$ cat src/rtl/error_ctrl_if.sv
// Error controller bus: CPU error inputs, PCU handshake, statistics and log read port.
// master: CPU/PCU side driving requests; slave: the error_ctrl block.
interface error_ctrl_if #(
    parameter int unsigned CNT_W = 8
);
    logic [3:0]       cpu_error;
    logic [31:0]      err_pc;
    logic             pcu_ready;
    logic             pcu_resume;
    logic             pcu_clear_cnt;
    logic             cpu_stall;
    logic             err_valid;
    logic [3:0]       err_code;
    logic [31:0]      err_pc_out;
    logic [CNT_W-1:0] cnt_div;
    logic [CNT_W-1:0] cnt_mem;
    logic [CNT_W-1:0] cnt_opc;
    logic             err_lost;
    logic [1:0]       log_idx;
    logic [35:0]      log_rdata;

    modport master (
        output cpu_error, err_pc, pcu_ready, pcu_resume, pcu_clear_cnt, log_idx,
        input  cpu_stall, err_valid, err_code, err_pc_out,
               cnt_div, cnt_mem, cnt_opc, err_lost, log_rdata
    );

    modport slave (
        input  cpu_error, err_pc, pcu_ready, pcu_resume, pcu_clear_cnt, log_idx,
        output cpu_stall, err_valid, err_code, err_pc_out,
               cnt_div, cnt_mem, cnt_opc, err_lost, log_rdata
    );
endinterface

$ cat src/rtl/error_ctrl.sv
// Error-handling controller: captures the first CPU error, stalls the CPU,
// reports the record to the PCU, waits for resume, drains the pipeline and
// keeps saturating per-class error statistics.
// Optional ERROR_LOG_EN: 4-entry circular log of captured {code, pc}.
module error_ctrl #(
    parameter int unsigned CNT_W     = 8,
    parameter int unsigned DRAIN_CYC = 3
) (
    input  logic       clk,
    input  logic       rst,
    error_ctrl_if.slave bus
);
    localparam int unsigned DRAIN_W    = 4;
    localparam logic [DRAIN_W-1:0] DRAIN_LOAD = DRAIN_W'(DRAIN_CYC - 1);
    localparam logic [3:0] CODE_DIV = 4'd1;
    localparam logic [3:0] CODE_MEM = 4'd2;
    localparam logic [3:0] CODE_OPC = 4'd3;

    typedef enum logic [1:0] {
        RUN    = 2'd0,
        REPORT = 2'd1,
        HALT   = 2'd2,
        DRAIN  = 2'd3
    } state_t;

    state_t             state;
    logic [DRAIN_W-1:0] drain_cnt;
    logic               capture;
    logic               err_in;

    assign err_in  = (bus.cpu_error != 4'd0);
    assign capture = (state == RUN) && err_in;

    function automatic logic [CNT_W-1:0] sat_inc(input logic [CNT_W-1:0] v);
        return (&v) ? v : v + CNT_W'(1);
    endfunction

    // Control FSM with registered stall/valid and latched error record.
    always_ff @(posedge clk or posedge rst) begin
        if (rst) begin
            state          <= RUN;
            drain_cnt      <= '0;
            bus.cpu_stall  <= 1'b0;
            bus.err_valid  <= 1'b0;
            bus.err_code   <= '0;
            bus.err_pc_out <= '0;
        end else begin
            case (state)
                RUN: begin
                    if (capture) begin
                        state          <= REPORT;
                        bus.err_code   <= bus.cpu_error;
                        bus.err_pc_out <= bus.err_pc;
                        bus.cpu_stall  <= 1'b1;
                        bus.err_valid  <= 1'b1;
                    end
                end
                REPORT: begin
                    if (bus.pcu_ready) begin
                        state         <= HALT;
                        bus.err_valid <= 1'b0;
                    end
                end
                HALT: begin
                    if (bus.pcu_resume) begin
                        state     <= DRAIN;
                        drain_cnt <= DRAIN_LOAD;
                    end
                end
                DRAIN: begin
                    if (drain_cnt == '0) begin
                        state         <= RUN;
                        bus.cpu_stall <= 1'b0;
                    end else begin
                        drain_cnt <= drain_cnt - DRAIN_W'(1);
                    end
                end
                default: begin
                    state         <= RUN;
                    bus.cpu_stall <= 1'b0;
                    bus.err_valid <= 1'b0;
                end
            endcase
        end
    end

    // Per-class saturating counters and sticky lost flag; clear has priority.
    always_ff @(posedge clk or posedge rst) begin
        if (rst) begin
            bus.cnt_div  <= '0;
            bus.cnt_mem  <= '0;
            bus.cnt_opc  <= '0;
            bus.err_lost <= 1'b0;
        end else if (bus.pcu_clear_cnt) begin
            bus.cnt_div  <= '0;
            bus.cnt_mem  <= '0;
            bus.cnt_opc  <= '0;
            bus.err_lost <= 1'b0;
        end else begin
            if (capture) begin
                case (bus.cpu_error)
                    CODE_DIV: bus.cnt_div <= sat_inc(bus.cnt_div);
                    CODE_MEM: bus.cnt_mem <= sat_inc(bus.cnt_mem);
                    CODE_OPC: bus.cnt_opc <= sat_inc(bus.cnt_opc);
                    default:  ;
                endcase
            end
            if ((state != RUN) && err_in) begin
                bus.err_lost <= 1'b1;
            end
        end
    end

`ifdef ERROR_LOG_EN
    logic [35:0] log_mem [4];
    logic [1:0]  wp;
    logic [1:0]  rd_ptr;

    // Circular capture log, newest entry just below the write pointer.
    always_ff @(posedge clk or posedge rst) begin
        if (rst) begin
            wp <= '0;
            for (int i = 0; i < 4; i++) log_mem[i] <= '0;
        end else if (bus.pcu_clear_cnt) begin
            wp <= '0;
            for (int i = 0; i < 4; i++) log_mem[i] <= '0;
        end else if (capture) begin
            log_mem[wp] <= {bus.cpu_error, bus.err_pc};
            wp          <= wp + 2'd1;
        end
    end

    assign rd_ptr        = 2'(wp - 2'd1 - bus.log_idx);
    assign bus.log_rdata = log_mem[rd_ptr];
`else
    logic unused_log_idx;
    assign unused_log_idx = ^bus.log_idx;
    assign bus.log_rdata  = '0;
`endif

endmodule

$ cat src/flat_wrapper.sv
// flat-port wrapper written by rule: the top's interface ports become plain ports
module error_ctrl_flat 
#(
    parameter int unsigned CNT_W     = 8,
    parameter int unsigned DRAIN_CYC = 3
)
  (clk, rst, bus_cpu_error, bus_err_pc, bus_pcu_ready, bus_pcu_resume, bus_pcu_clear_cnt, bus_log_idx, bus_cpu_stall, bus_err_valid, bus_err_code, bus_err_pc_out, bus_cnt_div, bus_cnt_mem, bus_cnt_opc, bus_err_lost, bus_log_rdata);
  error_ctrl_if #(.CNT_W(CNT_W)) bus_i ();
  input  logic clk;
  input  logic rst;
  input wire logic [$bits(bus_i.cpu_error)-1:0] bus_cpu_error;
  input wire logic [$bits(bus_i.err_pc)-1:0] bus_err_pc;
  input wire logic [$bits(bus_i.pcu_ready)-1:0] bus_pcu_ready;
  input wire logic [$bits(bus_i.pcu_resume)-1:0] bus_pcu_resume;
  input wire logic [$bits(bus_i.pcu_clear_cnt)-1:0] bus_pcu_clear_cnt;
  input wire logic [$bits(bus_i.log_idx)-1:0] bus_log_idx;
  output wire logic [$bits(bus_i.cpu_stall)-1:0] bus_cpu_stall;
  output wire logic [$bits(bus_i.err_valid)-1:0] bus_err_valid;
  output wire logic [$bits(bus_i.err_code)-1:0] bus_err_code;
  output wire logic [$bits(bus_i.err_pc_out)-1:0] bus_err_pc_out;
  output wire logic [$bits(bus_i.cnt_div)-1:0] bus_cnt_div;
  output wire logic [$bits(bus_i.cnt_mem)-1:0] bus_cnt_mem;
  output wire logic [$bits(bus_i.cnt_opc)-1:0] bus_cnt_opc;
  output wire logic [$bits(bus_i.err_lost)-1:0] bus_err_lost;
  output wire logic [$bits(bus_i.log_rdata)-1:0] bus_log_rdata;
  assign bus_i.cpu_error = bus_cpu_error;
  assign bus_i.err_pc = bus_err_pc;
  assign bus_i.pcu_ready = bus_pcu_ready;
  assign bus_i.pcu_resume = bus_pcu_resume;
  assign bus_i.pcu_clear_cnt = bus_pcu_clear_cnt;
  assign bus_i.log_idx = bus_log_idx;
  assign bus_cpu_stall = bus_i.cpu_stall;
  assign bus_err_valid = bus_i.err_valid;
  assign bus_err_code = bus_i.err_code;
  assign bus_err_pc_out = bus_i.err_pc_out;
  assign bus_cnt_div = bus_i.cnt_div;
  assign bus_cnt_mem = bus_i.cnt_mem;
  assign bus_cnt_opc = bus_i.cnt_opc;
  assign bus_err_lost = bus_i.err_lost;
  assign bus_log_rdata = bus_i.log_rdata;
  error_ctrl #(.CNT_W(CNT_W), .DRAIN_CYC(DRAIN_CYC)) u_core (.clk(clk), .rst(rst), .bus(bus_i));
endmodule
$ cat config.mk
export PLATFORM = ihp-sg13g2
export DESIGN_NAME = error_ctrl_flat
export DESIGN_NICKNAME = d
export VERILOG_FILES = /design/src/rtl/error_ctrl_if.sv /design/src/rtl/error_ctrl.sv /design/src/flat_wrapper.sv
export SDC_FILE = /design/constraint.sdc
export NUM_CORES = 1
export LEC_CHECK = 0
export BUFFER_PORTS_ARGS = -buffer_cell sg13g2_buf_1
export CORE_AREA = 24 24 176 142
export DETAILED_ROUTE_END_ITERATION = 8
export DIE_AREA = 0 0 200 166
export GPL_ROUTABILITY_DRIVEN = 0
export PLACE_DENSITY_LB_ADDON = 0.12
export SLEW_MARGIN = 20
export SYNTH_ARGS = -nofsm -noshare
export SYNTH_HDL_FRONTEND = slang
export SYNTH_SLANG_ARGS = --single-unit
export TNS_END_PERCENT = 10
$ cat constraint.sdc
create_clock -name clk -period 2.4 [get_ports clk]
set_clock_uncertainty 0.15 [all_clocks]
set_input_delay 0.12 -clock clk [delete_from_list [all_inputs] [get_ports clk]]
set_output_delay 0.12 -clock clk [all_outputs]
set_load 0.03 [all_outputs]
# Word-level counts from Yosys, hierarchy flattened
# Cells that the tools add are included.
# word_totals
register_bits	69
latch_bits	0
ram_bits	0
romBits	0
output_inout_bits	99
mem_count	0
# classes
n_addsub	4
n_mul	0
div	0
order_cmp	0
eq_ne	14
shift	0
n_mux	27
bitwise	0
reduce_logical	25
# op_table
op	count
two-way mux 8 bit	12
adder 8 x 1 -> 8 bit, second input constant	3
AND reduction 8 bit	3
AND reduction 3 bit	6
nonzero test 2 bit	9
inequality test 2 bit, second input constant	6
equality test 4 x 2 -> 1 bit, second input constant	2
two-way mux 2 bit	4
two-way mux 4 bit	2
case mux 2 bit (4 select lines)	1
case mux 4 bit (2 select lines)	1
two-way mux 1 bit	5
equality test 2 bit, second input constant	2
equality test 4 x 1 -> 1 bit, second input constant	1
zero test 4 bit	1
inequality test 2 x 1 -> 1 bit, second input constant	2
case mux 1 bit (2 select lines)	2
AND reduction 4 bit	1
nonzero test 4 bit	1
subtractor 4 x 1 -> 4 bit, second input constant	1
equality test 2 x 1 -> 1 bit, second input constant	1
logical AND 1 bit	2
zero test 2 bit	1
AND reduction 2 bit	1

# Depth between registers and ports, before layout
# Gate-level depths: netlist of the first run.
# logic_depth
word_depth	5
depth_mapped	6
ltp_nobuf	4

# Least setup slack after synthesis of the first run
# Ideal clock, no wire load.
# synth_timing
kind	flip-flop to flip-flop
start	reg, netlist name u_core.bus.cnt_div[0]
end	reg, netlist name u_core.bus.cnt_div[5]
setup_ns	0.126
arrival_ns	0.944
t_required_ns	2.124
path_slack_ns	1.181
path_stages_with_launch	5
path_buffers	0
period_less_slack_ns	1.219
cell_sequence	dfrbpq_1 > nand4_1 > nor4_2 > and4_1 > nor3_1
# synth_between
elab_chain_cells	5
word_cells_on_any_way	8
# synth_rtl
item	line	text
adder 8 x 1 -> 8 bit	error_ctrl.sv:35	return (&v) ? v : v + CNT_W'(1);
two-way mux 8 bit	error_ctrl.sv:35	
two-way mux 8 bit	error_ctrl.sv:101	case (bus.cpu_error)
two-way mux 8 bit	error_ctrl.sv:100	if (capture) begin
two-way mux 8 bit	error_ctrl.sv:94	end else if (bus.pcu_clear_cnt) begin
# Parallel ways exist; a longest one is shown, timed or not. The select of a mux whose other input is x is not followed.
# A chain may end at the register's enable or synchronous reset.

# Worst setup path after layout of the first run
# layout_timing
start	reg u_core.state[1]
end	reg, netlist name u_core.bus.err_pc_out[11]
# layout_between
elab_chain_cells	3
# layout_rtl
item	line	text
start: declaration	error_ctrl.sv:26	state_t state;
start signal: assignment	error_ctrl.sv:41	state <= RUN;
start signal: assignment	error_ctrl.sv:51	state <= REPORT;
start signal: assignment	error_ctrl.sv:60	state <= HALT;
zero test 2 bit *	error_ctrl.sv:32, error_ctrl.sv:48	
logical AND 1 bit	error_ctrl.sv:32	assign capture = (state == RUN) && err_in;
AND reduction 2 bit (no line) *	--	
# Every way passes the cells marked *; elsewhere a longest branch is shown, timed or not.

==> run_results.csv, run 1 <==
group,metric,value,unit
timing,tightest_slew,370,ps
place,hpwl,10800,µm
timing,max_freq,0.682,GHz
route,dr.pass1.iters,4,
synth,yosysSeqAreaShare,55.0,%
timing,slew_viol_final,0,
route,drt_wl_total,13800,µm
setup_path,r2r_setup_slack,930,ps
synth,ys.warnings.count,1,
route,viasPerCell,5.33,
global_routing,antenna_found_initial,0,
clock_tree,clkTransAtPathRegs,30,ps
die,pin_count,142,
place,place_area,6870,µm²
clock_tree,cts.htree.levels,4,
route,drc,0,
clock_tree,cts_sinks,69,
place,portBuffers,103,
status,violations,"max-fanout violations",
synth,synth-seq-cells,69,
die,chipWidth,200,µm
global_routing,grt-ovfl-total,0,
cells_and_area,syn2layout_area_growth,35.6,%
die,dieArea,33200,µm²
die,die_h,166,µm
timing,drv_fanout,1,
clock_tree,cts-root-buf,"buf_8",
timing,finalHoldViolCount,0,
route,drtIter0Drc,63,
clock_tree,worstSkewPairLatency,290,ps
setup_path,arrival,1480,ps
setup_path,crit_fanout,8,
global_routing,grt_pass1_wl,21100,µm
min_path,hold_start,"u_core.drain_cnt[3]",
timing,fin_setup_tns,0,ps
timing,min_period,1470,ps
route,wire_per_inst,27.7,µm
setup_path,critPathLaunchType,"flop",
cells_and_area,final_nets,534,
route,ant_nets,0,
setup_path,startpoint,"u_core.state[1]",
setup_path,reg2reg_depth,4,
setup_path,r2r-end,"u_core.bus.err_pc_out[11]",
min_path,worstHoldPathType,"flop to flop",
clock_tree,cts_buffers,17,
global_routing,grt_use_total,5.67,%
route,routed-via-count,2663,
setup_path,regToRegStartpoint,"u_core.state[1]",
global_routing,grt_max_degree,17,
die,initial_utilization,35.7,%
clock_tree,clock_path_buffers,2,
timing,rsz0062_at_grt,"no",
status,status,"finished with violations",
setup_path,crit_type,"flop to flop",
die,taps,0,
cells_and_area,final_area,8330,µm²
min_path,holdPathStages,2,
cells_and_area,antenna_cells,0,
synth,syn_avg_cell_area,19.2,µm²
run,maxCapViolations,0,
die,fp.coreArea,17200,µm²
timing,relSlewSlack,85.3,%
timing,min_period_over_period,61.1,%
synth,synthCells,320,
clock_tree,cts_setup_buffers,0,
die,rows,30,
power_and_ir_drop,power,4.65,mW
power_and_ir_drop,vdd_ir_drop_max,5.48,mV
timing,finalSetupViolations,0,
cells_and_area,drive_gt1_share,5.40,%
clock_tree,cts_tree,"built",
setup_path,cp.required,2410,ps
min_path,hold_end,"u_core.drain_cnt[3]",
power_and_ir_drop,p_leak,611,nW
global_routing,grt_pass1_vias,2965,
setup_path,end_kind,"flop",
synth,synth_cell_types,31,
power_and_ir_drop,power_density,558,nW/µm²
synth,synthesis.area,6140,µm²
==> repair_timing <==
item                                   in CTS  in global routing
hold buffers                               40                  0
resized for setup                           0                  0
endpoints found under the hold margin      46                  0
==> registers in the layout (all words and copies together) (netlist names), 2 cells and up <==
name                   count
u_core.bus.cnt_mem         8
u_core.bus.err_code        4
u_core.drain_cnt           4
u_core.state               2
u_core.bus.cnt_div         8
u_core.bus.cnt_opc         8
u_core.bus.err_pc_out     32
==> how the worst max path moves through the flow <==
stage	to	cells after the start
after floorplan	u_core.bus.cnt_div[0]	1
after global placement	u_core.bus.err_pc_out[12]	4
after detailed placement	u_core.bus.err_pc_out[28]	4
after CTS	u_core.bus.err_pc_out[15]	4
after global routing	u_core.bus.err_pc_out[15]	4
final	u_core.bus.err_pc_out[11]	4
==> metrics by stage <==
step / util, % / instances / hold WS [ps] / setup WS (ps)
finish: 48.4 / 500 / 130 / 933
global route: 48.4 / 500 / 148 / 824
CTS: 48.4 / 500 / 131 / 923
detailed placement: 39.9 / 432 / 124 / 930
global placement: 39.9 / 432 / 125 / 937
floorplan: - / 355 / 94.8 / 718
==> per-layer routing <==
layer / vias up / global-route usage (%) / wire length [µm]
Metal4: 0 / 0 / 76
Metal5: - / 0 / 0
Metal1: 1446 / - / -
Metal3: 12 / 9.47 / 6300
Metal2: 1205 / 13.6 / 7460
==> cells in the final DEF (no fill, tap or decap), types with 7 or more instances in the layout <==
cell | Yosys | final
nand2_1 | 12 | 12
o21ai_1 | 10 | 10
tielo | 1 | 36
buf_16 | 0 | 16
nor2b_1 | 8 | 8
nand4_1 | 7 | 7
buf_1 | 41 | 125
a21oi_1 | 15 | 15
nor4_2 | 7 | 7
nor2_1 | 22 | 22
dfrbpq_1 | 69 | 69
mux2_1 | 46 | 46
nor3_1 | 15 | 15
dlygate4sd3_1 | 0 | 40
inv_1 | 20 | 31
==> synthesized netlist by cell type <==
library cell,instances,area (µm²)
dfrbpq_1,69,3380
mux2_1,46,835
buf_1,41,298
nor2_1,22,160
inv_1,20,109
a21oi_1,15,136
nor3_1,15,136
nand2_1,12,87.1
o21ai_1,10,90.7
nor2b_1,8,72.6
nand4_1,7,76.2
nor4_2,7,152
nand2b_1,6,54.4
nand3_1,6,54.4
or3_1,6,76.2
buf_8,5,118
and4_1,4,58.1
a21o_1,3,38.1
a22oi_1,3,32.5
a221oi_1,2,29.0
and2_1,2,18.1
nor4_1,2,21.8
and3_1,1,12.7
buf_2,1,9.07
buf_4,1,14.5
nor2b_2,1,12.7
nor3_2,1,16.3
or2_1,1,9.07
or3_2,1,14.5
or4_1,1,14.5
tielo,1,7.26
==> cell families (layout without fill, tap and decap cells) <==
logic type	count (synthesis)	in the layout	synth area share (%)
other	1	36	0.118
flip-flops	69	69	55.0
buffers and inverters	68	213	8.92
AND/OR/NAND/NOR	103	103	17.0
multiplexers	46	46	13.6
AO/OA/AOI/OAI	33	33	5.31
==> cell type report <==
| class | count | area, µm² |
|---|---|---|
| Clock buffer | 17 | 749 |
| Clock inverter | 11 | 59.9 |
| Fill cell | 985 | 8870 |
| Inverter | 20 | 109 |
| Multi-Input combinational cell | 182 | 2210 |
| Sequential cell | 69 | 3380 |
| Tie cell | 36 | 261 |
| Timing Repair Buffer | 165 | 1560 |
==> worst max-delay path, cell delays in order (launching register included) <==
cell	delay, ps
dfrbpq_1	240
nor2_1	190
nor2b_2	290
buf_1	260
mux2_1	220
==> power breakdown <==
| group | total, mW | switching, mW | internal, mW |
|---|---|---|---|
| Sequential | 2.16 | 0.118 | 2.04 |
| Clock | 1.43 | 0.416 | 1.01 |
| Combinational | 1.07 | 0.645 | 0.423 |
Note: power is estimated with default switching activity, not from simulation.
==> inputs of run 2 (changes only) <==
==> constraint.sdc (replaced) <==
create_clock -name clk -period 1.39 [get_ports clk]
set_clock_uncertainty 0.15 [all_clocks]
set_input_delay 0.0695 -clock clk [delete_from_list [all_inputs] [get_ports clk]]
set_output_delay 0.0695 -clock clk [all_outputs]
set_load 0.03 [all_outputs]
==> run_results.csv, run 2 (synthesis gave the netlist of run 1 again) <==
group,metric,value,unit
die,pin_count,142,
clock_tree,clock_path_buffers,2,
cells_and_area,final_cells,516,
setup_path,regToRegStartpoint,"u_core.state[1]",
clock_tree,cts.htree.levels,4,
place,place_area,7010,µm²
clock_tree,cts_buffers,17,
power_and_ir_drop,power,8.07,mW
setup_path,crit_fanout,6,
route,wire_per_inst,27.1,µm
global_routing,grt-ovfl-total,0,
power_and_ir_drop,share_seq_of_total_power,46.1,%
power_and_ir_drop,switching_share,25.2,%
cells_and_area,final_util,49.3,%
place,hpwl,10900,µm
min_path,hold_start,"u_core.drain_cnt[3]",
route,ant_nets,0,
clock_tree,cts_sinks,69,
timing,drv_fanout,1,
route,wirelength_metal2,7670,µm
power_and_ir_drop,p_clk_share,30.4,%
global_routing,antenna_found_initial,0,
setup_path,reg2reg_depth,4,
power_and_ir_drop,p_leak,604,nW
clock_tree,cts-root-buf,"buf_8",
clock_tree,cts_tree,"built",
die,rows,30,
timing,slew_viol_final,0,
route,drc,0,
die,initial_utilization,35.7,%
timing,rsz0062_at_grt,"no",
global_routing,grt_max_degree,17,
power_and_ir_drop,p_comb_share,23.5,%
power_and_ir_drop,internal_power,6.03,mW
timing,tightest_slew,313,ps
setup_path,cp.required,1410,ps
setup_path,crit_type,"input pin to flop",
power_and_ir_drop,vdd_ir_drop_max,11.3,mV
route,viasPerCell,5.20,
route,dr.pass1.iters,4,
timing,layout_setup_ws,40.1,ps
die,die_h,166,µm
cells_and_area,largest_register_ffs,32,
route,drt_wl_total,14000,µm
place,pre_cts_ws,114,ps
timing,finalSetupViolations,0,
setup_path,r2r-end,"u_core.bus.cnt_mem[3]",
min_path,worstHoldPathType,"flop to flop",
setup_path,r2r_setup_slack,90,ps
setup_path,arrival,1370,ps
cells_and_area,drive_gt1_share,6.59,%
power_and_ir_drop,switchingPower,2.04,mW
clock_tree,post_cts_resized,0,
setup_path,critPathLaunchType,"input pin",
route,wl_metal4,29,µm
place,portBuffers,103,
die,dieArea,33200,µm²
min_path,holdPathStages,2,
route,routed-via-count,2685,
timing,relSlewSlack,87.5,%
cells_and_area,top_register,"u_core.bus.err_pc_out",
route,drtIter0Drc,72,
global_routing,grt_pass1_vias,3030,
cells_and_area,syn2layout_area_growth,38.2,%
timing,finalHoldWorstSlack,134,ps
timing,fin_setup_tns,0,ps
cells_and_area,final_nets,550,
clock_tree,clkTransAtPathRegs,30,ps
status,status,"finished with violations",
power_and_ir_drop,power_density,951,nW/µm²
timing,finalHoldViolCount,0,
setup_path,startpoint,"bus_cpu_error[1]",
cells_and_area,final_common_cell,"buf_1",
place,dp_cells,446,
route,wl_metal3,6270,µm
die,fp.coreArea,17200,µm²
global_routing,grt_pass1_wl,21400,µm
global_routing,grt_use_total,5.75,%
setup_path,end_kind,"flop",
min_path,hold_end,"u_core.drain_cnt[3]",
timing,min_period_over_period,97.1,%
timing,min_period,1350,ps
timing,max_freq,0.741,GHz
cells_and_area,antenna_cells,0,
run,maxCapViolations,0,
cells_and_area,mostFrequentLayoutCells,"buf_1, dfrbpq_1, mux2_1",
die,chipWidth,200,µm
cells_and_area,final_area,8490,µm²
clock_tree,worstSkewPairLatency,290,ps
status,violations,"max-fanout violations",
die,taps,0,
-- run 2: power groups by stage --
stage          combinational [mW]  sequential (mW)  clock (mW)
6_report                     1.90             3.72        2.45
2_1_floorplan               0.891             4.22           0
3_3_place_gp                 1.85             3.73           0
4_1_cts                      1.94             3.72        2.51
5_1_grt                      2.06             3.78        2.61
3_5_place_dp                 1.85             3.74           0
-- run 2: repair_timing --
action	4_1_cts	5_1_grt
endpoints found under the hold margin	49	0
hold buffers	40	0
setup buffers	0	2
endpoints found under the setup margin	0	3
-- run 2: area by class of cell --
cell class / instances / area [µm²]
multi-input combinational: 182 / 2210
timing repair buffer: 181 / 1720
clock buffer: 17 / 749
fill: 980 / 8710
clock inverter: 11 / 59.9
tie: 36 / 261
inverter: 20 / 111
sequential: 69 / 3380
-- run 2: per-layer routing --
layer   global-route usage [%]  part of all wire (%)  vias to the layer above
Metal4                       0                  0.21                        0
Metal2                    14.1                    55                     1201
Metal3                    9.37                    45                       13
Metal5                       0                     0                        -
Metal1                       -                     -                     1471
-- run 2: worst max-delay path by stage --
stage / end / cells past startpoint
2_1_floorplan: u_core.bus.cnt_div[5] / 4
3_3_place_gp: u_core.bus.cnt_mem[3] / 5
3_5_place_dp: u_core.bus.cnt_mem[3] / 5
4_1_cts: u_core.bus.cnt_mem[3] / 6
5_1_grt: u_core.bus.cnt_mem[1] / 6
6_report: u_core.bus.cnt_mem[3] / 6
-- run 2: critical path, cell delays in order --
cell and delay [ps]:
dlygate4sd3_1 370, buf_1 130, nand2b_1 140, or4_1 310, nor4_2 170, mux2_1 180
==> inputs of run 3 (changes only) <==
--- a/config.mk
+++ b/config.mk
@@ -6,6 +6,8 @@
 export NUM_CORES = 1
 export LEC_CHECK = 0
 export BUFFER_PORTS_ARGS = -buffer_cell sg13g2_buf_1
+export CELL_PAD_IN_SITES_DETAIL_PLACEMENT = 1
+export CELL_PAD_IN_SITES_GLOBAL_PLACEMENT = 1
 export CORE_AREA = 24 24 176 142
 export DETAILED_ROUTE_END_ITERATION = 8
 export DIE_AREA = 0 0 200 166
==> run_results.csv, run 3 (synthesis gave the netlist of run 1 again) <==
group,metric,value,unit
clock_tree,worstSkewPairLatency,290,ps
setup_path,critPathLaunchType,"input pin",
global_routing,grt_use_total,6.30,%
clock_tree,clkTransAtPathRegs,30,ps
global_routing,antenna_found_initial,0,
route,dr.pass1.iters,4,
power_and_ir_drop,vdd_ir_drop_max,7.15,mV
place,pre_cts_ws,81.4,ps
timing,min_period_over_period,95.9,%
setup_path,crit_fanout,6,
min_path,worstHoldPathType,"flop to flop",
clock_tree,clock_path_buffers,2,
global_routing,grt_pass1_vias,3126,
die,rows,30,
die,initial_utilization,35.7,%
clock_tree,cts.htree.levels,4,
timing,finalHoldViolCount,0,
route,drtIter0Drc,97,
die,taps,0,
route,viasPerCell,5.30,
global_routing,grt_max_degree,17,
timing,rsz0062_at_grt,"yes",
timing,max_freq,0.750,GHz
die,dieArea,33200,µm²
die,chipWidth,200,µm
power_and_ir_drop,p_leak,560,nW
route,routed-via-count,2709,
global_routing,grt-ovfl-total,0,
setup_path,crit_type,"input pin to flop",
clock_tree,cts_sinks,69,
power_and_ir_drop,power_density,959,nW/µm²
cells_and_area,top_register,"u_core.bus.err_pc_out",
timing,slew_viol_final,0,
setup_path,cp.required,1410,ps
route,ant_nets,0,
timing,relSlewSlack,88.0,%
timing,drv_fanout,1,
cells_and_area,final_common_cell,"buf_1",
timing,fin_setup_tns,0,ps
clock_tree,cts_tree,"built",
timing,tightest_slew,302,ps
die,fp.coreArea,17200,µm²
setup_path,end_kind,"flop",
run,maxCapViolations,0,
setup_path,arrival,1360,ps
route,drc,0,
timing,min_period,1330,ps
timing,layout_setup_ws,56.9,ps
place,portBuffers,103,
clock_tree,cts_setup_buffers,0,
place,hpwl,11600,µm
cells_and_area,drive_gt1_share,7.24,%
clock_tree,cts_buffers,17,
die,die_h,166,µm
cells_and_area,final_nets,545,
cells_and_area,largest_register_ffs,32,
cells_and_area,mostFrequentLayoutCells,"buf_1, dfrbpq_1, mux2_1",
status,status,"finished with violations",
cells_and_area,syn2layout_area_growth,37.6,%
setup_path,r2r_setup_slack,100,ps
die,pin_count,142,
route,wire_per_inst,29.8,µm
timing,finalSetupViolations,0,
route,drt_wl_total,15200,µm
global_routing,grt_pass1_wl,23100,µm
cells_and_area,antenna_cells,0,
status,violations,"max-fanout violations",
clock_tree,cts-root-buf,"buf_8",
==> run 3: cell count changes in the layout (fill, tap and decap cells not counted), sizes merged <==
cell and change:
buf -5
==> run 3: power breakdown <==
| part | internal, mW | switching [mW] | total (mW) |
|---|---|---|---|
| logic | 0.762 | 1.14 | 1.90 |
| registers | 3.52 | 0.215 | 3.73 |
| clock network | 1.74 | 0.729 | 2.47 |
==> run 3: through the flow <==
step           instance area, µm²  std cells  hold WS (ps)  utilization [%]  power (mW)
2_1_floorplan                6400        355          44.3                -        5.11
3_3_place_gp                 6980        443           110             40.6        5.56
3_5_place_dp                 6980        443           112             40.6        5.59
4_1_cts                      8450        511           132             49.1        8.17
5_1_grt                      8450        511           145             49.1        8.47
6_report                     8450        511           126             49.1        8.11
==> run 3: repair_timing <==
item,CTS,global route
gates resized for setup,0,1
hold endpoints to repair,59,0
setup endpoints to repair,0,10
hold buffers,40,0
==> run 3: area by class of cell <==
type | count | area, µm²
clock buffer | 17 | 749
clock inverter | 11 | 59.9
fill | 1139 | 8750
inverter | 20 | 111
multi-input combinational | 182 | 2210
sequential | 69 | 3380
tie | 36 | 261
timing repair buffer | 176 | 1680
==> run 3: critical path: stages <==
cell and delay [ps]:
dlygate4sd3_1 380, buf_1 110, or2_1 160, or3_1 260, nor4_2 180, mux2_1 200
==> run 3: path summary, 6_finish.rpt <==
| path | from | end | cells after the start |
|---|---|---|---|
| worst max-delay path | bus_cpu_error[2] | u_core.bus.cnt_opc[3] | 6 |
| worst min-delay path | u_core.drain_cnt[3] | u_core.drain_cnt[3] | 2 |
| worst max register to register | u_core.state[1] | u_core.bus.cnt_mem[2] | 4 |
| worst min register to register | u_core.drain_cnt[3] | u_core.drain_cnt[3] | 2 |
| max in group asynchronous | rst | u_core.bus.cnt_div[1] | 5 |
| min in group asynchronous | rst | u_core.bus.err_pc_out[17] | 3 |
==> run 3: metal layers <==
metal | wire length (µm) | share of wire [%] | vias to the layer above | track usage, %
Metal1 | - | - | 1465 | -
Metal2 | 8400 | 55 | 1230 | 16.0
Metal3 | 6730 | 44 | 14 | 9.69
Metal4 | 104 | 0.68 | 0 | 0.104
Metal5 | 0 | 0 | - | 0
